--- src/rtl/dp3_cell_sched.sv ---
// Sequencer for the three-sequence affine-gap DP engine: walks the (i,j,k) lattice
// one cell at a time, waits for each writeback, and latches the corner score.
module dp3_cell_sched #(
  parameter int AW     = 8,
  parameter int MAXLEN = 200,
  parameter int SW     = 12
) (
  input  logic                 clk,
  input  logic                 rst,
  input  logic                 start,
  input  logic                 abort,
  input  logic [AW-1:0]        len_a,
  input  logic [AW-1:0]        len_b,
  input  logic [AW-1:0]        len_c,
  output logic                 cell_valid,
  input  logic                 cell_ready,
  output logic [AW-1:0]        cell_i,
  output logic [AW-1:0]        cell_j,
  output logic [AW-1:0]        cell_k,
  output logic                 cell_boundary,
  input  logic                 wb_valid,
  input  logic signed [SW-1:0] wb_score,
  output logic                 busy,
  output logic                 done,
  output logic signed [SW-1:0] final_score,
  output logic [3*AW+1:0]      cell_count,
  output logic                 err_len,
  output logic                 err_proto
);

  localparam logic [AW-1:0] MAXL = AW'(MAXLEN);

  typedef enum logic [1:0] {IDLE, ISSUE, WAIT_WB, DONE} state_t;
  state_t state;

  logic [AW-1:0] la, lb, lc;
  logic [AW-1:0] ni, nj, nk;
  logic          len_bad, k_wrap, j_wrap, last_cell;

  always_comb begin
    len_bad   = (len_a == '0) || (len_b == '0) || (len_c == '0) ||
                (len_a > MAXL) || (len_b > MAXL) || (len_c > MAXL);
    k_wrap    = (cell_k == lc);
    j_wrap    = (cell_j == lb);
    last_cell = (cell_i == la) && j_wrap && k_wrap;
    // raster order, k innermost
    nk = k_wrap ? '0 : cell_k + 1'b1;
    nj = k_wrap ? (j_wrap ? '0 : cell_j + 1'b1) : cell_j;
    ni = (k_wrap && j_wrap) ? cell_i + 1'b1 : cell_i;
  end

  always_ff @(posedge clk) begin
    if (rst) begin
      state         <= IDLE;
      cell_valid    <= 1'b0;
      busy          <= 1'b0;
      done          <= 1'b0;
      err_len       <= 1'b0;
      err_proto     <= 1'b0;
      cell_boundary <= 1'b0;
      final_score   <= '0;
      cell_count    <= '0;
      cell_i        <= '0;
      cell_j        <= '0;
      cell_k        <= '0;
      la            <= '0;
      lb            <= '0;
      lc            <= '0;
    end else begin
      done    <= 1'b0;
      err_len <= 1'b0;
      case (state)
        IDLE: begin
          if (wb_valid) err_proto <= 1'b1;
          if (start) begin
            if (len_bad) begin
              err_len <= 1'b1;
            end else begin
              la            <= len_a;
              lb            <= len_b;
              lc            <= len_c;
              cell_count    <= '0;
              err_proto     <= 1'b0;
              cell_i        <= '0;
              cell_j        <= '0;
              cell_k        <= '0;
              cell_boundary <= 1'b1;
              cell_valid    <= 1'b1;
              busy          <= 1'b1;
              state         <= ISSUE;
            end
          end
        end
        ISSUE: begin
          if (abort) begin
            cell_valid <= 1'b0;
            busy       <= 1'b0;
            state      <= IDLE;
          end else begin
            if (wb_valid) err_proto <= 1'b1;
            if (cell_ready) begin
              cell_valid <= 1'b0;
              state      <= WAIT_WB;
            end
          end
        end
        WAIT_WB: begin
          if (abort) begin
            busy  <= 1'b0;
            state <= IDLE;
          end else if (wb_valid) begin
            cell_count <= cell_count + 1'b1;
            if (last_cell) begin
              final_score <= wb_score;
              done        <= 1'b1;
              busy        <= 1'b0;
              state       <= DONE;
            end else begin
              cell_i        <= ni;
              cell_j        <= nj;
              cell_k        <= nk;
              cell_boundary <= (ni == '0) || (nj == '0) || (nk == '0);
              cell_valid    <= 1'b1;
              state         <= ISSUE;
            end
          end
        end
        DONE: begin
          if (wb_valid) err_proto <= 1'b1;
          state <= IDLE;
        end
        default: state <= IDLE;
      endcase
    end
  end

endmodule

--- config.mk ---
export PLATFORM = ihp-sg13g2
export DESIGN_NAME = dp3_cell_sched
export DESIGN_NICKNAME = d
export VERILOG_FILES = /design/src/rtl/dp3_cell_sched.sv
export SDC_FILE = /design/constraint.sdc
export NUM_CORES = 1
export LEC_CHECK = 0
export BUFFER_PORTS_ARGS = -buffer_cell sg13g2_buf_4
export CORE_MARGIN = 25
export CORE_UTILIZATION = 33
export CTS_CLUSTER_SIZE = 5
export DETAILED_ROUTE_END_ITERATION = 16
export GPL_TIMING_DRIVEN = 0
export PLACE_DENSITY_LB_ADDON = 0.2
export SLEW_MARGIN = 20
export SYNTH_ARGS = -nofsm -noshare
export SYNTH_HDL_FRONTEND = slang
export SYNTH_SLANG_ARGS = --single-unit
--- constraint.sdc ---
create_clock -name clk -period 2.2 [get_ports clk]
set_clock_uncertainty 0.05 [all_clocks]
set_input_delay 0.55 -clock clk [delete_from_list [all_inputs] [get_ports clk]]
set_output_delay 0.55 -clock clk [all_outputs]
set_load 0.01 [all_outputs]
==> summary.md, run 1 <==
| Metric | Value |
|---|---|
| Run status | complete, but fails checks |
| Failing checks | fanout limit |
| Fmax | around 500 MHz |
| Worst-margin pin slew | ~0.41 ns |
| CP startpoint | cell_k[3] |
| Clock Sink Count | 94 |
| Metal3 routed WL | 11100 um |
| HP Class | reg2reg |
| Hold_ws | 0.256 ns |
| Post-synthesis xor/xnor area fraction | 0.0715 |
| Ports | 110 |
| Cts bufs inserted | 17 |
| Die area | around 0.049 sq mm |
| Max cap viols | 0 |
| Pwr Density | 336 mW/mm^2 |
| Routed len/inst | 28.0 um |
| Reg2reg start | cell_k[3] |
| CP Data Required Time | roughly 2.3 ns |
| Total grt overflow | 0 |
| Seq cells post-synth | 94 |
| Multiplexer area fraction after synthesis | 0.0410 |
| CTS tree | done |
| 1st-iter DRT viols | 206 |
| Post-synth cell types | 35 |
| Post-DP HPWL | slightly below 20000 um |
| WL Metal2 | 11800 um |
| TNS Setup | 0 ns |
| Final cell count without fillers | roughly 840 |
| Final Setup Violations | 0 |
| Hold_buf cts | 0 |
| Max-fanout violation count | 1 |
| H-tree levels | 4 |
| GRT Total Usage | 0.0653 |
| Routed Antenna Nets | 0 |
| Slowest stage cell, crit path | buf_1 |
| CP Max Fanout | 8 |
| Synth Instances | 588 |
| Netlist Area Pre-Place | approximately 0.0097 sq mm |
| Relative slew slack | 0.838 |
| WP buf/inv | 5 |
| Final #Nets | between 800 and 900 |
| Hold Vio Cnt, Final | 0 |
| Routed wl Metal4 | 540 um |
| Die Ht | 222 um |
| Final Cycle Share | 0.903 |
| RSZ-0062 raised after global routing | false |
| # DRC | 0 |
| Drt pass-1 iters | 4 |
| WP data arrival | 2.10 ns |
| Top delay family on crit path | buffers and inverters |
| Post-synthesis sequential area ratio | 0.473 |
| Port Buf Inserts | ~110 |
| Initial Util | 0.334 |
| Kind of critical path | reg2reg |
| Inserted Diodes | 0 |
| Combinational family with the most area after synthesis | simple AND/OR/NAND/NOR gates |
| Longest Clk Path Bufs | 2 |
| CTS root buf | buf_8 |
| Crit path largest cell delay | 0.22 ns |
| CP cell instances | buf_4 > xor2_1 > nor4_2 > nand4_1 > buf_2 > o21ai_1 > and2_1 > buf_4 > buf_8 > buf_1 > a21oi_1 > a21oi_1 |
| Initial antenna violation count | 0 |
| Final critical-path required period | 1.99 ns |
| Layout cell share with drive strength beyond 1 | 0.185 |
| Cell Rows | 45 |
| Vias per cell | 5.66 |
| # Taps | 0 |
| Number of global-route vias before repair | approximately 5000 |
| Worst-path clk slew | ~0.030 ns |
| DR vias | 4732 |
| Final WL | 23400 um |
| Clock Latency Late Sink | 0.31 ns |
| Inst Count DP | 815 |
| Synth-to-Final Area Change | 32.8% |
| YS warnings | 1 |
| DIE WIDTH | 222 um |
| Placer Congestion | approximately 0.54 |
| CP endpoint kind | register |
| Startpoint types | register |
| Largest net degree at the start of global routing | 17 |
| VDD IR max | between 0.006 and 0.007 V |
| Min-delay src | err_proto |
| Final Slew Violations | 0 |
| Simple-gate area share of the yosys netlist | 0.269 |
| P_leak | approximately 1100 nW |
| Compound-cell area share of the yosys netlist | 0.0944 |
| First-pass GRT wire length | 35400 um |
| Area of the core | 0.0291 sq mm |
| Avg Synthesized Cell Area | 16.6 sq um |
## worst register-to-register path: stages, from the launching register on
cell	delay, ns
dfrbpq_1	0.20
buf_4	0.12
xor2_1	0.08
nor4_2	0.21
nand4_1	0.14
buf_2	0.12
o21ai_1	0.17
and2_1	0.14
buf_4	0.11
buf_8	0.08
buf_1	0.22
a21oi_1	0.13
a21oi_1	0.10
## metrics by stage
stage / utilization / power (mW) / worst slack [ns] / area, sq um
floorplan: - / 2.61 / 0.355 / 10400
global placement: 0.411 / 2.73 / 0.0194 / 12000
detailed placement: 0.417 / 2.75 / -0.101 / 12200
CTS: 0.444 / 4.39 / 0.119 / 12900
global route: 0.444 / 4.50 / 0.0677 / 12900
finish: 0.444 / 4.35 / 0.214 / 12900
## path summary, 6_finish.rpt
path / to / slack, ns / depth (start not counted)
max: cell_i[4] / 0.21 / 12
min: err_proto / 0.26 / 2
max reg2reg: cell_i[4] / 0.21 / 12
min reg2reg: err_proto / 0.26 / 2
## final cells by class
| cell class | count | area [sq um] |
|---|---|---|
| plain buffers | 44 | 435 |
| clock buffers | 17 | 749 |
| clock inverters | 2 | 10.9 |
| fillers | 1773 | 16200 |
| inverters | 11 | 59.9 |
| multi-input cells | 438 | 4640 |
| flip-flops and latches | 94 | 4600 |
| tie cells | 94 | 682 |
| repair buffers | 136 | 1770 |
## where the power goes
group          total (mW)  internal (mW)  switching (mW)
combinational       0.363          0.173           0.190
sequential           2.37           2.36          0.0157
clock                1.61           1.09           0.522
total                4.35           3.62           0.728
## metal layers
metal   global-route usage  vias up  part of all wire
Metal1                   -     2496                 -
Metal2               0.157     2151              0.50
Metal3               0.109       85              0.47
Metal4                   0        0             0.023
Metal5                   0        -                 0
## cell usage in the layout, fill, tap and decap left out, types with 8 or more instances in the layout
cell      Yosys  layout
nand2_1      40      40
nand2b_1     27      27
nor2b_1      33      33
a22oi_1       8       8
o21ai_1      32      32
buf_1        27      55
tiehi         1      94
mux2_1       22      22
dfrbpq_1     94      94
or4_1        12      12
and2_1       27      27
a21oi_1      52      52
buf_2         8       9
nor4_1       11      11
buf_4         5     112
or2_1         9       9
inv_1        11      13
nor2_1       40      40
xor2_1       41      41
nand4_1      12      12
nand3_1      21      21
buf_16        0      16
## cell usage after synthesis
library cell  instances  area (sq um)
nand2_1              40           290
and3_1                4          50.8
nor2_1               40           290
nand2b_1             27           245
or2_1                 9          81.6
nand4_1              12           131
nand3b_1              7          88.9
nor4_1               11           120
or3_1                 4          50.8
nor2b_1              33           299
a21oi_2               1          14.5
nand2_2               1          10.9
buf_4                 5          72.6
a22oi_1               8          86.8
and4_1                7           102
o21ai_1              32           290
buf_8                 4          94.3
inv_1                11          59.9
buf_1                27           196
xor2_1               41           595
a221oi_1              3          43.5
a21oi_1              52           472
tiehi                 1          7.26
buf_2                 8          72.6
nor4_2                7           152
xnor2_1               7           102
nor3_2                1          16.3
dfrbpq_1             94          4600
or4_1                12           174
nor3_1                5          45.4
nand3_1              21           191
mux2_1               22           399
and2_1               27           245
and3_2                3          38.1
a21o_1                1          12.7
## sequential cells by signal, summed over array words and instances, names as in the netlist
| register | cells |
|---|---|
| cell_boundary | 1 |
| cell_i | 8 |
| cell_k | 8 |
| done | 1 |
| lb | 8 |
| cell_count | 26 |
| la | 8 |
| lc | 8 |
| err_proto | 1 |
| busy | 1 |
| cell_j | 8 |
| final_score | 12 |
| cell_valid | 1 |
| state | 2 |
| err_len | 1 |
## cell families (layout without fill, tap and decap cells)
group	Yosys count	count (layout)
AO/OA/AOI/OAI	97	97
XOR/XNOR	48	48
buffers and inverters	55	210
flip-flops	94	94
multiplexers	22	22
other	1	94
AND/OR/NAND/NOR	271	271
## what timing repair did
| item | 4_1_cts | 5_1_grt |
|---|---|---|
| setup buffers | 0 | 2 |
| setup endpoints to repair | 0 | 8 |
| gates resized for setup | 0 | 0 |
(Power assumes the default switching activity.)
==> run 2, diff against run 1 <==
--- a/config.mk
+++ b/config.mk
@@ -6,13 +6,16 @@
 export NUM_CORES = 1
 export LEC_CHECK = 0
 export BUFFER_PORTS_ARGS = -buffer_cell sg13g2_buf_4
+export CELL_PAD_IN_SITES_DETAIL_PLACEMENT = 0
+export CELL_PAD_IN_SITES_GLOBAL_PLACEMENT = 2
+export CORE_ASPECT_RATIO = 1.75
 export CORE_MARGIN = 25
 export CORE_UTILIZATION = 33
 export CTS_CLUSTER_SIZE = 5
 export DETAILED_ROUTE_END_ITERATION = 16
 export GPL_TIMING_DRIVEN = 0
 export PLACE_DENSITY_LB_ADDON = 0.2
-export SLEW_MARGIN = 20
+export SLEW_MARGIN = 30
 export SYNTH_ARGS = -nofsm -noshare
 export SYNTH_HDL_FRONTEND = slang
 export SYNTH_SLANG_ARGS = --single-unit
==> summary.md, run 2 (same netlist as run 1, synthesis figures left out) <==
| Metric | Value |
|---|---|
| Run status | complete, but fails checks |
| Failing checks | fanout limit |
| H-tree levels | 4 |
| Worst-path clk slew | 0.03 ns |
| HP Class | reg2reg |
| RSZ-0062 raised after global routing | false |
| Final #Nets | about 880 |
| Cts bufs inserted | 17 |
| P_leak | 1060 nW |
| Top delay family on crit path | simple AND/OR/NAND/NOR gates |
| TNS Setup | 0 ns |
| Layout cell share with drive strength beyond 1 | 0.185 |
| Longest Clk Path Bufs | 2 |
| DR vias | roughly 4700 |
| WP buf/inv | 5 |
| CP Max Fanout | 8 |
| Die Ht | 277 um |
| Fmax | 494 MHz |
| Cell Rows | 59 |
| Final Setup Violations | 0 |
| Post-DP HPWL | 20700 um |
| CP endpoint kind | register |
| Clock Latency Late Sink | 0.30 ns |
| Number of global-route vias before repair | roughly 4900 |
| Max cap viols | 0 |
| Worst-margin pin slew | 0.358 ns |
| Max-fanout violation count | 1 |
| First-pass GRT wire length | approximately 37000 um |
| Total area of sequential cells | 0.00460 sq mm |
| 1st-iter DRT viols | 310 |
| Hold_buf cts | 0 |
| GRT Total Usage | 0.0693 |
| Placer Congestion | 0.505 |
| Largest net degree at the start of global routing | 17 |
| Clock Sink Count | 94 |
| Final Cycle Share | 0.920 |
| Commonest non-fill, non-tap cell in the layout | buf_4 |
| # fillers | 1765 |
| Pwr Density | 338 mW/mm^2 |
| Slowest stage cell, crit path | or4_1 |
| DIE WIDTH | 180 um |
| VDD IR max | approximately 0.0049 V |
| Final critical-path required period | a little over 2 ns |
| Final Power | 4.37 mW |
| Routed Antenna Nets | 0 |
| Startpoint types | input pin |
| Die area | roughly 0.05 sq mm |
| Synth-to-Final Area Change | 32.9% |
| Multi-input gate area | around 0.0046 sq mm |
| Initial Util | 0.338 |
| Port Buf Inserts | 107 |
| Total grt overflow | 0 |
| Routed len/inst | 30.1 um |
| # Taps | 0 |
| Most frequent cells in the layout | buf_4, dfrbpq_1, tiehi, buf_1, a21oi_1 |
| Kind of critical path | in2reg |
| Crit path largest cell delay | 0.23 ns |
| Relative slew slack | 0.857 |
| Largest reg by FF count | cell_count |
| Hold Vio Cnt, Final | 0 |
| Drt pass-1 iters | 4 |
| WP data arrival | 2.14 ns |
| Most used cell, CP | buf_4 |
| CP Data Required Time | roughly 2.3 ns |
| Top Registers | cell_count x26, final_score x12 |
| Initial antenna violation count | 0 |
| CTS root buf | buf_8 |
| Inserted Diodes | 0 |
| # DRC | 0 |
| Final Slew Violations | 0 |
| CP cell instances | buf_4 > nor4_2 > a221oi_1 > nor4_2 > nand2_1 > buf_4 > and2_1 > buf_4 > buf_8 > buf_1 > or4_1 > o21ai_1 |
| Ports | between 100 and 150 |
| CTS tree | done |
| Final WL | between 20000 and 30000 um |
| Vias per cell | 5.64 |
| Final core occ | 0.450 |
| Max reg flops | 26 |
| Area of the core | 0.0288 sq mm |
[run 2: cell types whose count changed in the layout (fill, tap and decap cells not counted)]
cell   delta
buf_1     +1
[run 2: cell type report]
type / count / area share
Timing Repair Buffer: 137 / 0.137
Clock buffer: 17 / 0.0579
Multi-Input combinational cell: 438 / 0.358
Buffer: 44 / 0.0336
Sequential cell: 94 / 0.356
Inverter: 11 / 0.00462
Tie cell: 94 / 0.0527
Clock inverter: 2 / 0.000840
[run 2: worst paths after layout]
check                           startpoint        end  slack [ns]  cells past startpoint
worst max register to register    state[0]  cell_k[6]        0.24                     10
worst min register to register   err_proto  err_proto        0.25                      2
worst max-delay path              len_a[0]  cell_k[6]        0.18                     12
worst min-delay path             err_proto  err_proto        0.25                      2
[run 2: metrics by stage]
stage	hold slack (ns)	instance area [sq um]	instances	worst slack, ns
3_3_place_gp	0.241	12000	788	0.0344
5_1_grt	0.267	13000	837	0.0369
2_1_floorplan	0.245	10400	681	0.355
6_report	0.247	13000	837	0.177
4_1_cts	0.250	12900	834	0.101
3_5_place_dp	0.241	12200	815	-0.135
[run 2: worst register-to-register path, delay by kind of cell, from the launching register on]
family / cells / stage delay (ns)
buffers and inverters: 4 / 0.47
DFF: 1 / 0.17
and+or+nand+nor: 4 / 0.89
AOI/OAI and AO/OA: 2 / 0.25
[run 2: timing repair]
item / CTS / global route
setup buffers: 0 / 3
endpoints found under the setup margin: 0 / 19
resized for setup: 0 / 0
[run 2: per-layer routing]
metal   GRT usage  wire, um  up-vias
Metal5          0         0        -
Metal4    0.00588      1060        0
Metal3     0.0999     10200       95
Metal2      0.180     13900     2115
Metal1          -         -     2511
[run 2: where the power goes]
group	switching [mW]	total, mW	internal [mW]
Sequential	0.0182	2.38	2.36
Clock	0.534	1.63	1.09
Combinational	0.197	0.371	0.174
==> run 3, diff against run 2 <==
==> constraint.sdc (replaced) <==
create_clock -name clk -period 2.6 [get_ports clk]
set_clock_uncertainty 0.05 [all_clocks]
set_input_delay 0.65 -clock clk [delete_from_list [all_inputs] [get_ports clk]]
set_output_delay 0.65 -clock clk [all_outputs]
set_load 0.01 [all_outputs]
==> summary.md, run 3 (same netlist as run 1, synthesis figures left out) <==
| Metric | Value |
|---|---|
| Run status | complete, but fails checks |
| Failing checks | fanout limit |
| Cts bufs inserted | 17 |
| CTS tree | done |
| Largest net degree at the start of global routing | 17 |
| GRT Total Usage | 0.0693 |
| Cts repair resizes | 0 |
| Clock Sink Count | 94 |
| 1st-iter DRT viols | 283 |
| Final Slew Violations | 0 |
| Crit path largest cell delay | 0.23 ns |
| RSZ-0062 raised after global routing | false |
| Finished Cell Area | between 0.01 and 0.015 sq mm |
| TNS Setup | 0 ns |
| Top delay family on crit path | simple AND/OR/NAND/NOR gates |
| Final #Nets | 876 |
| Hold_buf cts | 0 |
| Initial Util | 0.338 |
| Most used cell, CP | buf_4 |
| Post-DP HPWL | around 21000 um |
| Number of global-route vias before repair | 4943 |
| Most frequent cells in the layout | buf_4, dfrbpq_1, tiehi, buf_1, a21oi_1 |
| Inst Count DP | 815 |
| Top Registers | cell_count x26, final_score x12 |
| # DRC | 0 |
| Placed inst area | between 0.01 and 0.015 sq mm |
| Total grt overflow | 0 |
| Relative slew slack | 0.859 |
| Cell Rows | 59 |
| HP Class | reg2reg |
| Routed len/inst | about 30 um |
| Final Cycle Share | 0.817 |
| Slowest stage cell, crit path | or4_1 |
| Placer Congestion | ~0.51 |
| P_leak | 1070 nW |
| Die Ht | 277 um |
| Kind of critical path | in2reg |
| Multi-input gate area | 0.00464 sq mm |
| Clock Latency Late Sink | 0.30 ns |
| Synth-to-Final Area Change | 32.7% |
| Commonest non-fill, non-tap cell in the layout | buf_4 |
| VDD IR max | about 0.0038 V |
| CP cell instances | buf_4 > nor4_2 > a221oi_1 > nor4_2 > nand2_1 > buf_4 > and2_1 > buf_4 > buf_8 > buf_1 > or4_1 > o21ai_1 |
| Final Setup Violations | 0 |
| Total area of sequential cells | 0.00460 sq mm |
| H-tree levels | 4 |
| Port Buf Inserts | around 110 |
| CP Max Fanout | 8 |
| Fmax | 471 MHz |
| Hold Vio Cnt, Final | 0 |
| Die area | 0.0499 sq mm |
| Initial antenna violation count | 0 |
| CP Data Required Time | 2.71 ns |
| CP endpoint kind | register |
| WP data arrival | 2.24 ns |
| Final critical-path required period | 2.12 ns |
| Worst-margin pin slew | 0.353 ns |
| DR vias | approximately 4700 |
| Hold_ws | 0.247 ns |
| Inserted Diodes | 0 |
| Worst-path clk slew | 0.03 ns |
| # fillers | approximately 1800 |
| Drt pass-1 iters | 4 |
| Ports | 110 |
| Pwr Density | roughly 290 mW/mm^2 |
| Max reg flops | 26 |
| Layout cell share with drive strength beyond 1 | 0.185 |
| Final cell count without fillers | 834 |
| Final Power | 3.69 mW |
| Startpoint types | input pin |
| DIE WIDTH | roughly 180 um |
| Area of the core | 0.0288 sq mm |
| Postcts setup bufs | 0 |
| CTS root buf | buf_8 |
| Final WL | 25100 um |
| Routed Antenna Nets | 0 |
| First-pass GRT wire length | 37200 um |
| Max-fanout violation count | 1 |
| Vias per cell | about 5.7 |
| # Taps | 0 |
| Largest reg by FF count | cell_count |
| Longest Clk Path Bufs | 2 |
| WP buf/inv | 5 |
| Max cap viols | 0 |
-- run 3: power breakdown --
group	total [mW]	switching [mW]	internal, mW
clock network	1.37	0.451	0.923
registers	2.01	0.0154	2.00
logic	0.307	0.164	0.143
total	3.69	0.631	3.06
-- run 3: stage by stage --
step | setup WS (ns) | utilization
after detailed placement | 0.165 | 0.423
after floorplan | 0.655 | -
final | 0.477 | 0.449
after global placement | 0.334 | 0.416
after global routing | 0.317 | 0.449
after CTS | 0.464 | 0.449
-- run 3: final timing paths --
path,startpoint,end,slack [ns],depth (start not counted)
setup / recovery,len_a[0],cell_k[6],0.48,12
hold / removal,err_proto,err_proto,0.25,2
setup reg to reg,cell_j[3],cell_j[0],0.53,10
hold reg to reg,err_proto,err_proto,0.25,2
-- run 3: layout make-up --
type,instances,share of cell area
multi-input cells,438,0.359
flip-flops and latches,94,0.356
repair buffers,134,0.135
clock buffers,17,0.0580
tie cells,94,0.0528
plain buffers,44,0.0337
inverters,11,0.00463
clock inverters,2,0.000842
-- run 3: layer usage --
layer / up-vias / GRT usage / routed length, um
Metal1: 2506 / - / -
Metal5: - / 0 / 28
Metal3: 104 / 0.0999 / 10200
Metal4: 5 / 0.00588 / 1140
Metal2: 2122 / 0.180 / 13800
-- run 3: worst register-to-register path: stages (launching register included) --
cell      delay, ns
dfrbpq_1       0.30
xor2_1         0.13
nor4_2         0.19
nand4_1        0.29
o21ai_1        0.24
and2_1         0.15
buf_4          0.12
buf_8          0.08
buf_1          0.21
o21ai_1        0.12
a21oi_1        0.08
